`src/rtl/csh_cyc_pkg.sv`:
```
// Shared types and helpers for the cache cycle arbiter/sequencer.
package csh_cyc_pkg;

    typedef enum logic [3:0] {
        ST_IDLE    = 4'd0,
        ST_LOOKUP  = 4'd1,
        ST_HIT_RD  = 4'd2,
        ST_HIT_WR  = 4'd3,
        ST_WB      = 4'd4,
        ST_CORE_RD = 4'd5,
        ST_FILL    = 4'd6,
        ST_UNC     = 4'd7,
        ST_DONE    = 4'd8,
        ST_ERR     = 4'd9
    } cyc_state_t;

    localparam int DIAG_ST_W  = 4;
    localparam int DIAG_GNT_W = 4;
    localparam int DIAG_W     = DIAG_ST_W + DIAG_GNT_W;

    // Index width that never collapses to zero bits, so 1-entry configs still get a port.
    function automatic int clog2min1(input int n);
        return (n <= 2) ? 1 : $clog2(n);
    endfunction

endpackage

```
`src/rtl/csh_rr_arb.sv`:
```
// One-hot requester arbiter: fixed priority (index 0 wins) or round robin from a pointer.
module csh_rr_arb
    import csh_cyc_pkg::*;
#(
    parameter  int NREQ = 4,
    localparam int IW   = clog2min1(NREQ)
) (
    input  logic            clk,
    input  logic            rst_n,
    input  logic [NREQ-1:0] i_req,
    input  logic            i_rr_mode,
    input  logic            i_take,
    output logic [NREQ-1:0] o_gnt,
    output logic [IW-1:0]   o_idx
);

    logic [IW-1:0] r_ptr;
    logic          w_found;

    // Scan from the pointer (round robin) or from 0 (fixed) for the first active request.
    always_comb begin
        int j;
        j       = 0;
        o_gnt   = '0;
        o_idx   = '0;
        w_found = 1'b0;
        for (int k = 0; k < NREQ; k++) begin
            j = (i_rr_mode ? int'(r_ptr) : 0) + k;
            if (j >= NREQ) j = j - NREQ;
            if (!w_found && i_req[j]) begin
                w_found  = 1'b1;
                o_gnt[j] = 1'b1;
                o_idx    = IW'(j);
            end
        end
    end

    // Pointer moves past the winner only when a round-robin grant is actually taken.
    always_ff @(posedge clk or negedge rst_n) begin
        if (!rst_n) begin
            r_ptr <= '0;
        end else if (i_take && i_rr_mode) begin
            r_ptr <= (o_idx == IW'(NREQ - 1)) ? '0 : o_idx + 1'b1;
        end
    end

endmodule

```
`src/rtl/csh_cyc_arb.sv`:
```
// Cache request arbiter and single-cycle-at-a-time cache cycle sequencer.
//
//   state   | meaning
//   --------+---------------------------------------------------------
//   IDLE    | no cycle; arbitrate and latch a winner
//   LOOKUP  | evaluate tag match, cacheability and abort
//   HIT_RD  | read hit; update use bits
//   HIT_WR  | write hit; write data RAM and update use bits
//   WB      | write dirty victim line to core, one word per beat
//   CORE_RD | request line from core, wait for first beat
//   FILL    | write refill beats into the victim way
//   UNC     | single uncached core read or write
//   DONE    | one-clock completion pulse, clear cycle context
//   ERR     | multi-match or core timeout; drop core requests
module csh_cyc_arb
    import csh_cyc_pkg::*;
#(
    parameter  int NREQ  = 4,
    parameter  int NWAYS = 4,
    parameter  int WPL   = 4,
    parameter  int TMO   = 1023,
    localparam int IW    = clog2min1(NREQ),
    localparam int WW    = clog2min1(NWAYS),
    localparam int CW    = clog2min1(WPL),
    localparam int TW    = $clog2(TMO + 1),
    localparam int MW    = $clog2(NWAYS + 1)
) (
    input  logic              clk_csh_h,
    input  logic              mr_reset_l,
    input  logic [NREQ-1:0]   req_h,
    input  logic [NREQ-1:0]   req_wr_h,
    input  logic              rr_mode_h,
    output logic [NREQ-1:0]   grant_h,
    output logic              cyc_busy_h,
    input  logic [NWAYS-1:0]  valid_match_h,
    input  logic [NWAYS-1:0]  any_wr_h,
    input  logic [WW-1:0]     lru_way_h,
    input  logic              cache_bit_h,
    input  logic              abort_h,
    output logic              core_rd_rq_h,
    output logic              core_wr_rq_h,
    input  logic              core_data_valid_h,
    output logic              cache_wr_h,
    output logic [WW-1:0]     way_sel_h,
    output logic [CW-1:0]     word_cnt_h,
    output logic              use_wr_en_h,
    output logic              done_h,
    output logic              hit_h,
    output logic              err_h,
    input  logic              diag_rd_h,
    output logic [DIAG_W-1:0] diag_data_h
);

    cyc_state_t      r_state, w_state_nx;
    logic [NREQ-1:0] r_grant, w_grant_nx;
    logic [IW-1:0]   r_gidx, w_gidx_nx;
    logic            r_wr, w_wr_nx;
    logic [WW-1:0]   r_way, w_way_nx;
    logic [CW-1:0]   r_cnt, w_cnt_nx;
    logic [TW-1:0]   r_tmo, w_tmo_nx;
    logic            r_hit, w_hit_nx;
    logic            r_err, w_err_nx;

    logic [NREQ-1:0] w_arb_gnt;
    logic [IW-1:0]   w_arb_idx;
    logic            w_take;
    logic [MW-1:0]   w_nmatch;
    logic [WW-1:0]   w_match_way;
    logic            w_tmo_run;
    logic            w_tmo_hit;
    logic            w_last_word;

    csh_rr_arb #(.NREQ(NREQ)) u_arb (
        .clk       (clk_csh_h),
        .rst_n     (mr_reset_l),
        .i_req     (req_h),
        .i_rr_mode (rr_mode_h),
        .i_take    (w_take),
        .o_gnt     (w_arb_gnt),
        .o_idx     (w_arb_idx)
    );

    // Count tag matches and remember the (single) matching way.
    always_comb begin
        w_nmatch    = '0;
        w_match_way = '0;
        for (int k = 0; k < NWAYS; k++) begin
            if (valid_match_h[k]) begin
                w_nmatch    = w_nmatch + 1'b1;
                w_match_way = WW'(k);
            end
        end
    end

    assign w_tmo_run   = (r_state == ST_WB) || (r_state == ST_CORE_RD) ||
                         (r_state == ST_FILL) || (r_state == ST_UNC);
    assign w_tmo_hit   = w_tmo_run && !core_data_valid_h && (r_tmo == TW'(TMO - 1));
    assign w_last_word = (r_cnt == CW'(WPL - 1));

    // Next-state, cycle context and per-clock strobes.
    always_comb begin
        w_state_nx   = r_state;
        w_grant_nx   = r_grant;
        w_gidx_nx    = r_gidx;
        w_wr_nx      = r_wr;
        w_way_nx     = r_way;
        w_cnt_nx     = r_cnt;
        w_hit_nx     = r_hit;
        w_err_nx     = r_err;
        w_tmo_nx     = '0;
        w_take       = 1'b0;
        cache_wr_h   = 1'b0;
        use_wr_en_h  = 1'b0;
        core_rd_rq_h = 1'b0;
        core_wr_rq_h = 1'b0;

        // Timer restarts on every core beat and is held at 0 outside core-wait states.
        if (w_tmo_run && !core_data_valid_h) w_tmo_nx = r_tmo + 1'b1;

        case (r_state)
            ST_IDLE: begin
                if (|req_h) begin
                    w_take     = 1'b1;
                    w_grant_nx = w_arb_gnt;
                    w_gidx_nx  = w_arb_idx;
                    w_wr_nx    = |(w_arb_gnt & req_wr_h);
                    w_state_nx = ST_LOOKUP;
                end
            end
            ST_LOOKUP: begin
                if (abort_h) begin
                    w_state_nx = ST_DONE;
                end else if (w_nmatch > MW'(1)) begin
                    w_state_nx = ST_ERR;
                end else if (!cache_bit_h) begin
                    w_state_nx = ST_UNC;
                end else if (w_nmatch == MW'(1)) begin
                    w_way_nx   = w_match_way;
                    w_state_nx = r_wr ? ST_HIT_WR : ST_HIT_RD;
                end else begin
                    w_way_nx   = lru_way_h;
                    w_state_nx = any_wr_h[lru_way_h] ? ST_WB : ST_CORE_RD;
                end
            end
            ST_HIT_RD: begin
                use_wr_en_h = 1'b1;
                w_hit_nx    = 1'b1;
                w_state_nx  = ST_DONE;
            end
            ST_HIT_WR: begin
                cache_wr_h  = 1'b1;
                use_wr_en_h = 1'b1;
                w_hit_nx    = 1'b1;
                w_state_nx  = ST_DONE;
            end
            ST_WB: begin
                core_wr_rq_h = 1'b1;
                if (core_data_valid_h) begin
                    if (w_last_word) begin
                        w_cnt_nx   = '0;
                        w_state_nx = ST_CORE_RD;
                    end else begin
                        w_cnt_nx = r_cnt + 1'b1;
                    end
                end else if (w_tmo_hit) begin
                    w_state_nx = ST_ERR;
                end
            end
            ST_CORE_RD: begin
                core_rd_rq_h = 1'b1;
                // The first beat is refill word 0 and is written in this same clock.
                if (core_data_valid_h) begin
                    cache_wr_h = 1'b1;
                    if (w_last_word) begin
                        use_wr_en_h = 1'b1;
                        w_cnt_nx    = '0;
                        w_state_nx  = ST_DONE;
                    end else begin
                        w_cnt_nx   = r_cnt + 1'b1;
                        w_state_nx = ST_FILL;
                    end
                end else if (abort_h) begin
                    w_state_nx = ST_DONE;
                end else if (w_tmo_hit) begin
                    w_state_nx = ST_ERR;
                end
            end
            ST_FILL: begin
                if (core_data_valid_h) begin
                    cache_wr_h = 1'b1;
                    if (w_last_word) begin
                        use_wr_en_h = 1'b1;
                        w_cnt_nx    = '0;
                        w_state_nx  = ST_DONE;
                    end else begin
                        w_cnt_nx = r_cnt + 1'b1;
                    end
                end else if (w_tmo_hit) begin
                    w_state_nx = ST_ERR;
                end
            end
            ST_UNC: begin
                core_wr_rq_h = r_wr;
                core_rd_rq_h = !r_wr;
                if (core_data_valid_h) begin
                    w_state_nx = ST_DONE;
                end else if (w_tmo_hit) begin
                    w_state_nx = ST_ERR;
                end
            end
            ST_ERR: begin
                w_err_nx   = 1'b1;
                w_state_nx = ST_DONE;
            end
            ST_DONE: begin
                w_grant_nx = '0;
                w_gidx_nx  = '0;
                w_wr_nx    = 1'b0;
                w_way_nx   = '0;
                w_cnt_nx   = '0;
                w_hit_nx   = 1'b0;
                w_err_nx   = 1'b0;
                w_state_nx = ST_IDLE;
            end
            default: begin
                w_state_nx = ST_IDLE;
            end
        endcase
    end

    // State and cycle-context registers.
    always_ff @(posedge clk_csh_h or negedge mr_reset_l) begin
        if (!mr_reset_l) begin
            r_state <= ST_IDLE;
            r_grant <= '0;
            r_gidx  <= '0;
            r_wr    <= 1'b0;
            r_way   <= '0;
            r_cnt   <= '0;
            r_tmo   <= '0;
            r_hit   <= 1'b0;
            r_err   <= 1'b0;
        end else begin
            r_state <= w_state_nx;
            r_grant <= w_grant_nx;
            r_gidx  <= w_gidx_nx;
            r_wr    <= w_wr_nx;
            r_way   <= w_way_nx;
            r_cnt   <= w_cnt_nx;
            r_tmo   <= w_tmo_nx;
            r_hit   <= w_hit_nx;
            r_err   <= w_err_nx;
        end
    end

    assign grant_h     = r_grant;
    assign cyc_busy_h  = (r_state != ST_IDLE);
    assign way_sel_h   = r_way;
    assign word_cnt_h  = r_cnt;
    assign done_h      = (r_state == ST_DONE);
    assign hit_h       = done_h & r_hit;
    assign err_h       = done_h & r_err;
    assign diag_data_h = diag_rd_h ? {DIAG_ST_W'(r_state), DIAG_GNT_W'(r_gidx)} : '0;

endmodule

```
`config.mk`:
```
export PLATFORM = asap7
export DESIGN_NAME = csh_cyc_arb
export DESIGN_NICKNAME = d
export VERILOG_FILES = /design/src/rtl/csh_cyc_pkg.sv /design/src/rtl/csh_rr_arb.sv /design/src/rtl/csh_cyc_arb.sv
export SDC_FILE = /design/constraint.sdc
export NUM_CORES = 1
export LEC_CHECK = 0
export BUFFER_PORTS_ARGS = -buffer_cell BUFx2_ASAP7_75t_R
export CORE_MARGIN = 2.5
export CORE_UTILIZATION = 45
export CORNER = WC
export CTS_CLUSTER_SIZE = 8
export DETAILED_ROUTE_END_ITERATION = 7
export GPL_TIMING_DRIVEN = 0
export PLACE_DENSITY_LB_ADDON = 0.3
export SLEW_MARGIN = 15
export SYNTH_ARGS = -nofsm -noshare
export SYNTH_HDL_FRONTEND = slang
export SYNTH_SLANG_ARGS = --single-unit
export TNS_END_PERCENT = 100
```
`constraint.sdc`:
```
# times in ps, capacitances in fF
create_clock -name clk_csh_h -period 675 [get_ports clk_csh_h]
set_clock_uncertainty 15 [all_clocks]
set_input_delay 67.5 -clock clk_csh_h [delete_from_list [all_inputs] [get_ports clk_csh_h]]
set_output_delay 67.5 -clock clk_csh_h [all_outputs]
set_load 1 [all_outputs]
```
* Word level (Yosys, flattened, before mapping) *
Cells that the tools add are included.

operators by class
  $add $sub $neg = 13
  magnitude comparators = 14
  eq/ne operators = 20
  multiplexer cells = 90
  bitwise operators = 6
  reductions and logical operators = 35

operators with widths
  kind                                                   count
  >= comparator 32 x 1 -> 1 bit (second input constant)  4
  < comparator 32 x 4 -> 1 bit (second input constant)   4
  two-way mux 32 bit                                     4
  >= comparator 32 x 4 -> 1 bit (second input constant)  3
  subtractor 32 x 4 -> 32 bit (second input constant)    3
  two-way mux 4 bit                                      17
  adder 32 x 3 -> 32 bit (second input constant)         2
  two-way mux 2 bit                                      15
  case mux 4 bit (7 select lines)                        1
  two-way mux 1 bit                                      26
  equality test 4 x 3 -> 1 bit (second input constant)   4
  two-way mux 3 bit                                      5
  case mux 1 bit (2 select lines)                        7
  bitwise OR 4 bit                                       3
  case mux 2 bit (2 select lines)                        3
  adder 10 x 1 -> 10 bit (second input constant)         1
  binary-select mux 1 bit (select 2 bit)                 5
  equality test 10 bit (second input constant)           1
  logical AND 1 bit                                      10
  two-way mux 10 bit                                     1
  nonzero test 2 bit                                     5
  adder 3 x 1 -> 3 bit (second input constant)           3
  demux 1 bit (select 2 bit)                             4
  equality test 4 x 2 -> 1 bit (second input constant)   2
  other kinds (27)                                       45

word-level totals
  register bits = 29
  bits of input ports = 25
  output and inout bits = 24
  word-level logic and storage cells = 188

* Longest topological paths before layout *
Gate-level depths: netlist of run 1.

  word-level depth = 20
  gate-level depth with buffers = 10
  mapped depth without buffers = 8

* Cells and area by module *
From an unflattened synthesis of run 1, not the netlist that was laid out.

unflattened totals
  cell total of the unflattened synthesis = 301
  area total of the unflattened synthesis = 36.742 um2

by module, submodules not included
  module       instances  cells each  area each (um2)  sequential area each (um2)
  csh_cyc_arb  1          236         29.466           10.235
  csh_rr_arb   1          65          7.275            0.758

* Worst setup path before layout of run 1 *
Ideal clock, no wire load.

  path kind = register to register
  start point = register u_arb.r_ptr[0]
  end point = register r_wr
  library setup time = 41.6 ps
  arrival = 464.1 ps
  data required time = 618.4 ps
  path slack = 154.3 ps
  cell stages (with the launch flop) = 11
  buffers on the path = 2
  period minus slack after synthesis = 520.7 ps
  path through = DFFASRHQNx1 BUFx12f AND2x4 AO21x2 AND2x4 OR2x2 BUFx6f OA33x2 OA211x2 AND4x1 OAI22x1

on the way
  longest elaborated chain between the ends = 20
  elaborated cells between the ends (all ways) = 68
  those cells by class = add/sub (7); order compare (12); mux (34); bitwise (4); reduce/logical (11)

ends and longest elaborated chain
  item                                                             line                text
  from (decl)                                                      csh_rr_arb.sv:17    logic [IW-1:0] r_ptr;
  from (signal assigned)                                           csh_rr_arb.sv:43    r_ptr <= (o_idx == IW'(NREQ - 1)) ? '0 : o_idx + 1'b1;
  two-way mux 2 bit (*)                                            csh_rr_arb.sv:28    j = (i_rr_mode ? int'(r_ptr) : 0) + k;
  branches (longest 14 deep; another with adder 32 x 3 -> 32 bit)  -
  two-way mux 4 bit (*)                                            csh_rr_arb.sv:30    if (!w_found && i_req[j]) begin
  AND 4 bit (*)                                                    csh_cyc_arb.sv:126  w_wr_nx = |(w_arb_gnt & req_wr_h);
  OR reduction 4 bit (*)                                           csh_cyc_arb.sv:126
  two-way mux 1 bit (*)                                            csh_cyc_arb.sv:122  if (|req_h) begin
  case mux 1 bit (2 select lines) (*)                              csh_cyc_arb.sv:120  case (r_state)
  to (signal assigned)                                             csh_cyc_arb.sv:247  r_wr <= w_wr_nx;
  to (decl)                                                        csh_cyc_arb.sv:57   logic r_wr, w_wr_nx;

Mark *: on every way between the ends. The select of a mux whose other input is x is not followed.
A chain may end at the register's enable or synchronous reset.

* Final worst setup path of run 1 *
Ends and elaborated chain as after synthesis.

==> Implementation_results.wiki, run 1 <==
{| class="wikitable"
! Metric !! Value
|-
| Slew Limit Headroom || 0.3867
|-
| Shortest clock period the worst path allows after layout || 545.3 ps
|-
| Arrival time of the worst setup path || 577 ps
|-
| Number of cell rows || 33
|-
| Final clock period utilization by the worst path || 0.8078
|-
| Primary flip-flop cell chosen by synthesis mapping || DFFASRHQNx1_ASAP7_75t_R
|-
| Max-cap viol count || 0
|-
| Warnings, synthesis || 1
|-
| Hold violation total from the final report || 0
|-
| Drt via density || 6.660
|-
| Placer's final routability congestion estimate || 0.5547
|-
| Share of the yosys chip area belonging to registers || 0.2824
|-
| Post-synth cell types || 42
|-
| Die Height || 14.30 um
|-
| Die extent in x || 14.30 um
|-
| Final Instance Count excl. Fillers || 465
|-
| Maximum ir drop on the vdd rail || 1253 uV
|-
| Reg-to-reg setup timing slack || 130 ps
|-
| Layout filler cell count || 483
|-
| Clock slew at the register clock pins of the worst setup and hold paths || 43 ps
|-
| Area Overhead vs Synth || 17.64%
|-
| First-pass GRT wire length || 1395 um
|-
| Kind of start point of the critical path || flip-flop
|-
| Pins Over Slew Limit || 0
|-
| RSZ-0062 raised after global routing || false
|-
| Worst setup EP type || flip-flop
|-
| NumNets Final || 424
|-
| Total M3 wirelength after detailed routing || 419 um
|-
| Core Util, Final || 0.5566
|-
| Detail Route Antenna Nets || 0
|-
| Highest net fanout along the worst path || 10
|-
| Max Root-Sink Buffers || 2
|-
| Initial DRC Count || 115
|-
| Count of vias placed by the detailed router || 3,097
|-
| Share of post-route cells with drive strength above 1 || 0.3684
|-
| Overall global routing resource usage || 0.05039
|-
| Number of cells in the design after placement || 458
|-
| Post-detailed-route wirelength per cell || 1.856 um
|-
| M4 WL post-DR || 97 um
|-
| Required time of the critical path || 706 ps
|-
| Average instance area after synthesis || 0.1213 um2
|-
| Total Negative Setup Slacks || 0 ps
|-
| Largest stage delay, worst path || 105 ps
|-
| Highest-delay cell along the critical path || DFFASRHQNx1_ASAP7_75t_R
|-
| First-pass iteration count of the detailed router || 3
|-
| Run status || completed
|-
| CTS Buf Count || 5
|-
| Worst Setup Slack post-DPL || 133.8 ps
|-
| Post-CTS setup buffer count || 0
|-
| Launch point of the worst path || u_arb.r_ptr[0]
|-
| Worst Reg-to-Reg Cells || 9
|-
| Detailed placer's ending HPWL || 708.3 um
|-
| End point of the critical path || r_wr
|-
| Top layer in use || M5
|-
| Final wirelength || 863 um
|-
| CTS Sinks || 29
|-
| Number of endpoints failing setup at the final stage || 0
|-
| Mapped Cells || 321
|-
| Area enclosed by the die boundary || 204.5 um2
|-
| Overall power after layout || 0.2236 mW
|-
| Synth Register Bits || 29
|-
| Leakage || 509.7 nW
|-
| Class of the tightest hold or removal check || primary input to asynchronous set/reset pin
|-
| Slack of the critical path || 129.7 ps
|-
| Number of port buffers || 42
|-
| Number of buffers inserted for hold repair after clock tree synthesis || 0
|-
| DRC violation count after routing || 0
|-
| Worst-margin pin slew || 196.2 ps
|-
| CP Cell Sequence || BUFx12f -> XOR2x1 -> NAND2x1 -> OR3x1 -> AO21x1 -> OA33x2 -> OA211x2 -> AND4x1 -> OAI22x1
|-
| Via count of the first global-routing pass || 2,881
|-
| Insertion delay to the later sink of the worst-skew pair || 75 ps
|-
| Fmax achieved || 1834 MHz
|-
| CTS tree || built
|-
| Io pins || 49
|-
| Congestion Overflow GR || 0
|-
| Worst reg2reg endpoint || r_wr
|-
| Maximum number of pins on one net before global-route repair || 30
|-
| Crit Path Category || flip-flop to flip-flop
|-
| Routed M2 length || 315 um
|-
| Antenna diode instance count || 0
|-
| Core Footprint || 82.27 um2
|-
| Number of H-tree levels || 2
|-
| Pwr per Cell Area || 4882 mW/mm2
|-
| Start of the worst register-to-register path || u_arb.r_ptr[0]
|-
| Share of synthesized flip-flops with an asynchronous set or reset || 1.000
|-
| Starting density of the core || 0.4732
|-
| Root buffer cell || BUFx2_ASAP7_75t_R
|-
| Post-synthesis instance area || 38.93 um2
|-
| Quantity of gates resized following cts || 0
|}
[worst max-delay path: cells and delay by family, from the launching register on]
family	cells	cell delay, ps
AO/OA/AOI/OAI	4	190
buffers and inverters	1	40
flip-flops	1	105
AND/OR/NAND/NOR	3	114
XOR/XNOR	1	49
[flip-flops by register name, summed over array words and instances (netlist names)]
signal and flops:
r_gidx 2, way_sel_h 2, grant_h 4, word_cnt_h 2, u_arb.r_ptr 2, r_tmo 10
r_wr 1, r_state 4, r_hit 1, r_err 1
[cell families after synthesis]
kind of cell	after synthesis	synth area share
AOI/OAI and AO/OA	91	0.2663
xor gates and xnor gates	5	0.02097
adders and majority gates	1	0.003371
buffers and inverters	66	0.1191
DFF	29	0.2824
other	2	0.002247
and+or+nand+nor	127	0.3056
[per-stage QoR]
stage	hold WS (ps)	cell area (um2)
3_5_place_dp	68.53	45.18
5_1_grt	8.671	45.80
3_3_place_gp	67.69	45.18
4_1_cts	9.052	45.80
2_1_floorplan	24.25	40.20
6_report	5.747	45.80
[worst min path at each step]
| stage | from | endpoint | slack [ps] |
|---|---|---|---|
| 6_report | mr_reset_l | r_tmo[1] | 6 |
| 5_1_grt | mr_reset_l | r_tmo[0] | 9 |
| 4_1_cts | mr_reset_l | r_tmo[1] | 9 |
| 3_5_place_dp | r_gidx[0] | r_gidx[0] | 69 |
| 3_3_place_gp | grant_h[2] | grant_h[2] | 68 |
| 2_1_floorplan | mr_reset_l | grant_h[0] | 24 |
[final cells by class]
class	instances	area (um2)	area share
multi-input cells	224	23.21	0.5068
flip-flops and latches	29	10.99	0.2401
repair buffers	42	3.062	0.06686
plain buffers	25	2.697	0.05890
inverters	41	1.939	0.04234
well taps	66	1.925	0.04202
tie cells	31	1.356	0.02961
clock buffers	7	0.6124	0.01337
[synthesized netlist by cell type, types with 8 or more instances]
library cell             instances  area (um2)
AND2x2_ASAP7_75t_R              19       1.662
OR3x1_ASAP7_75t_R               19       1.662
BUFx2_ASAP7_75t_R               17       1.239
AND3x1_ASAP7_75t_R              21       1.837
OA211x2_ASAP7_75t_R             17       1.983
NAND2x1_ASAP7_75t_R             25       2.187
DFFASRHQNx1_ASAP7_75t_R         29       10.99
OA21x2_ASAP7_75t_R              14       1.429
AOI21x1_ASAP7_75t_R              8      0.9331
AO21x1_ASAP7_75t_R              23       2.012
INVx1_ASAP7_75t_R               39       1.706
NOR2x1_ASAP7_75t_R              18       1.575
[routing by layer]
metal / global-route usage / vias to the layer above
M2: 0.1066 / 1660
M7: 0 / -
M1: - / 1232
M3: 0.09961 / 176
M4: 0.02161 / 29
M6: 0 / 0
M5: 0.01660 / 0
[power by group]
group | switching, mW | internal, mW
Sequential | 0.00691 | 0.0434
Combinational | 0.0780 | 0.0710
Clock | 0.0129 | 0.0109
[cells in the final DEF, fill, tap and decap left out, types with 5 or more instances in the layout]
cell type / instances
AOI21x1_ASAP7_75t_R: 8
OA21x2_ASAP7_75t_R: 14
NOR2x1_ASAP7_75t_R: 18
NAND2x1_ASAP7_75t_R: 25
OR3x1_ASAP7_75t_R: 19
DFFASRHQNx1_ASAP7_75t_R: 29
BUFx2_ASAP7_75t_R: 65
AND3x1_ASAP7_75t_R: 21
INVx1_ASAP7_75t_R: 39
OA211x2_ASAP7_75t_R: 17
AO21x1_ASAP7_75t_R: 23
TIEHIx1_ASAP7_75t_R: 29
OAI21x1_ASAP7_75t_R: 7
OR2x2_ASAP7_75t_R: 5
OAI22x1_ASAP7_75t_R: 6
OR4x1_ASAP7_75t_R: 7
AND2x2_ASAP7_75t_R: 19
(Power assumes the default switching activity.)
==> run 2, diff against run 1 <==
==> constraint.sdc (replaced) <==
# times in ps, capacitances in fF
create_clock -name clk_csh_h -period 570 [get_ports clk_csh_h]
set_clock_uncertainty 15 [all_clocks]
set_input_delay 57 -clock clk_csh_h [delete_from_list [all_inputs] [get_ports clk_csh_h]]
set_output_delay 57 -clock clk_csh_h [all_outputs]
set_load 1 [all_outputs]
==> run 2 against run 1 <==
Clock-buffer cell count unchanged. Power up 18%. Largest cell class unchanged. Cell area up 0.16%. Largest power group unchanged. Clock power up 18%.
==> Implementation_results.wiki, run 2 (same netlist as run 1, synthesis figures left out) <==
{| class="wikitable"
! Metric !! Value
|-
| Count of vias placed by the detailed router || 3,090 (was 3,097)
|-
| DRC violation count after routing || 0 (unchanged)
|-
| Drt via density || 6.631 (was 6.660)
|-
| Maximum ir drop on the vdd rail || 1483 uV (was 1253 uV)
|-
| Number of port buffers || 42 (unchanged)
|-
| Max-cap viol count || 0 (unchanged)
|-
| Arrival time of the worst setup path || 573 ps (was 577 ps)
|-
| Area Overhead vs Synth || 17.83% (was 17.64%)
|-
| Pwr per Cell Area || 5774 mW/mm2 (was 4882 mW/mm2)
|-
| Kind of start point of the critical path || flip-flop (unchanged)
|-
| CTS tree || built (unchanged)
|-
| Number of H-tree levels || 2 (unchanged)
|-
| Worst reg2reg endpoint || r_wr (unchanged)
|-
| Io pins || 49 (unchanged)
|-
| Overall global routing resource usage || 0.05045 (was 0.05039)
|-
| Share of post-route cells with drive strength above 1 || 0.3700 (was 0.3684)
|-
| Pins Over Slew Limit || 0 (unchanged)
|-
| Leakage || 510.7 nW (was 509.7 nW)
|-
| Number of cell rows || 33 (unchanged)
|-
| Fmax achieved || 1828 MHz (was 1834 MHz)
|-
| Core Footprint || 82.27 um2 (unchanged)
|-
| Highest net fanout along the worst path || 9 (was 10)
|-
| Leading cell type in the layout, fill and taps excluded || BUFx2_ASAP7_75t_R (unchanged)
|-
| Worst setup EP type || flip-flop (unchanged)
|-
| Final wirelength || 865 um (was 863 um)
|-
| Core Util, Final || 0.5575 (was 0.5566)
|-
| First-pass GRT wire length || 1398 um (was 1395 um)
|-
| Reg-to-reg setup timing slack || 23 ps (was 130 ps)
|-
| Antenna diode instance count || 0 (unchanged)
|-
| Worst-margin pin slew || 194.1 ps (was 196.2 ps)
|-
| Insertion delay to the later sink of the worst-skew pair || 75 ps (about the same)
|-
| Most frequent cells in the layout || BUFx2_ASAP7_75t_R, INVx1_ASAP7_75t_R, DFFASRHQNx1_ASAP7_75t_R, TIEHIx1_ASAP7_75t_R, NAND2x1_ASAP7_75t_R (unchanged)
|-
| Cell depth of the worst setup path || 9 (unchanged)
|-
| Worst Setup Slack post-DPL || 28.82 ps (was 133.8 ps)
|-
| Congestion Overflow GR || 0 (unchanged)
|-
| Initial DRC Count || 118 (was 115)
|-
| Slack of the critical path || 22.99 ps (was 129.7 ps)
|-
| CTS Buf Count || 5 (unchanged)
|-
| Hold violation total from the final report || 0 (unchanged)
|-
| Min Hold Slack || 18.37 ps (was 5.747 ps)
|-
| Largest stage delay, worst path || 109 ps (was 105 ps)
|-
| Detail Route Antenna Nets || 0 (unchanged)
|-
| Maximum number of pins on one net before global-route repair || 30 (unchanged)
|-
| Total Negative Setup Slacks || 0 ps (unchanged)
|-
| Final clock period utilization by the worst path || 0.9597 (was 0.8078)
|-
| Post-CTS setup buffer count || 0 (unchanged)
|-
| Run status || completed (unchanged)
|-
| Area enclosed by the die boundary || 204.5 um2 (unchanged)
|-
| Root buffer cell || BUFx2_ASAP7_75t_R (unchanged)
|-
| Worst Reg-to-Reg Cells || 9 (unchanged)
|-
| Max Root-Sink Buffers || 2 (unchanged)
|-
| Number of endpoints failing setup at the final stage || 0 (unchanged)
|-
| Highest-delay cell along the critical path || DFFASRHQNx1_ASAP7_75t_R (unchanged)
|-
| Via count of the first global-routing pass || 2,887 (was 2,881)
|-
| Placed instance area || 45.18 um2 (unchanged)
|-
| Combined buffer and inverter count along the critical path || 2 (was 1)
|-
| CTS Sinks || 29 (unchanged)
|-
| Start of the worst register-to-register path || u_arb.r_ptr[1] (was u_arb.r_ptr[0])
|-
| Detailed placer's ending HPWL || 708.3 um (unchanged)
|-
| Launch point of the worst path || u_arb.r_ptr[1] (was u_arb.r_ptr[0])
|-
| Worst path top cell family by delay || simple AND/OR/NAND/NOR gates (was compound AO/OA/AOI/OAI gates)
|-
| Clock slew at the register clock pins of the worst setup and hold paths || 43 ps (about the same)
|-
| Starting density of the core || 0.4732 (unchanged)
|-
| Shortest clock period the worst path allows after layout || 547.0 ps (was 545.3 ps)
|-
| Die extent in x || 14.30 um (unchanged)
|-
| Crit Path Category || flip-flop to flip-flop (unchanged)
|-
| Largest register by flop count || r_tmo (unchanged)
|-
| Number of flip-flops in the largest register || 10 (unchanged)
|-
| Required time of the critical path || 596 ps (was 706 ps)
|-
| Class of the tightest hold or removal check || primary input to asynchronous set/reset pin (unchanged)
|-
| End point of the critical path || r_wr (unchanged)
|-
| Post-detailed-route wirelength per cell || 1.856 um (about the same)
|-
| CP Cell Sequence || BUFx12f -> INVx4 -> AND2x2 -> AND5x1 -> NOR3x1 -> OA33x2 -> OA211x2 -> AND4x1 -> OAI22x1 (was BUFx12f -> XOR2x1 -> NAND2x1 -> OR3x1 -> AO21x1 -> OA33x2 -> OA211x2 -> AND4x1 -> OAI22x1)
|-
| Slew Limit Headroom || 0.3936 (was 0.3867)
|-
| NumNets Final || 425 (was 424)
|-
| Placer's final routability congestion estimate || 0.5547 (unchanged)
|-
| First-pass iteration count of the detailed router || 3 (unchanged)
|-
| Final design instance area without fill || 45.87 um2 (was 45.80 um2)
|-
| Die Height || 14.30 um (unchanged)
|-
| RSZ-0062 raised after global routing || false (unchanged)
|}
## run 2: cell types whose count changed in the layout (fill, tap and decap cells not counted)
cell / delta
BUFx2_ASAP7_75t_R: +1
## run 2: area by class of cell
type	count	area [um2]
sequential	29	10.99
inverter	41	1.939
timing repair buffer	43	3.135
tie	31	1.356
clock buffer	7	0.6124
multi-input combinational	224	23.21
tap	66	1.925
buffer	25	2.697
fill	482	36.41
## run 2: where the power goes
part / leakage [nW] / switching (mW) / internal, mW
sequential: 57.7 / 0.00820 / 0.0514
combinational: 444 / 0.0925 / 0.0841
clock: 8.96 / 0.0152 / 0.0129
## run 2: repair_timing
| action | CTS | global route |
|---|---|---|
| resized for setup | 0 | 0 |
| hold buffers | 1 | 0 |
| endpoints found under the hold margin | 7 | 0 |
## run 2: how the worst min path moves through the flow
stage / cells past startpoint / from / end
floorplan: 0 / mr_reset_l / grant_h[0]
global placement: 1 / grant_h[2] / grant_h[2]
detailed placement: 1 / r_gidx[0] / r_gidx[0]
CTS: 2 / mr_reset_l / r_tmo[1]
global route: 2 / mr_reset_l / r_tmo[0]
finish: 2 / mr_reset_l / r_tmo[1]
## run 2: stage by stage
| stage | power, mW | instances |
|---|---|---|
| after global placement | 0.2368 | 458 |
| after CTS | 0.2664 | 466 |
| after global routing | 0.2776 | 466 |
| after detailed placement | 0.2384 | 458 |
| after floorplan | 0.2072 | 350 |
| final | 0.2649 | 466 |
## run 2: per-layer routing
metal  GRT usage  wire length, um
M5       0.01660               31
M4       0.02161               95
M7             0                0
M3       0.09990              424
M6             0                0
M2        0.1066              315
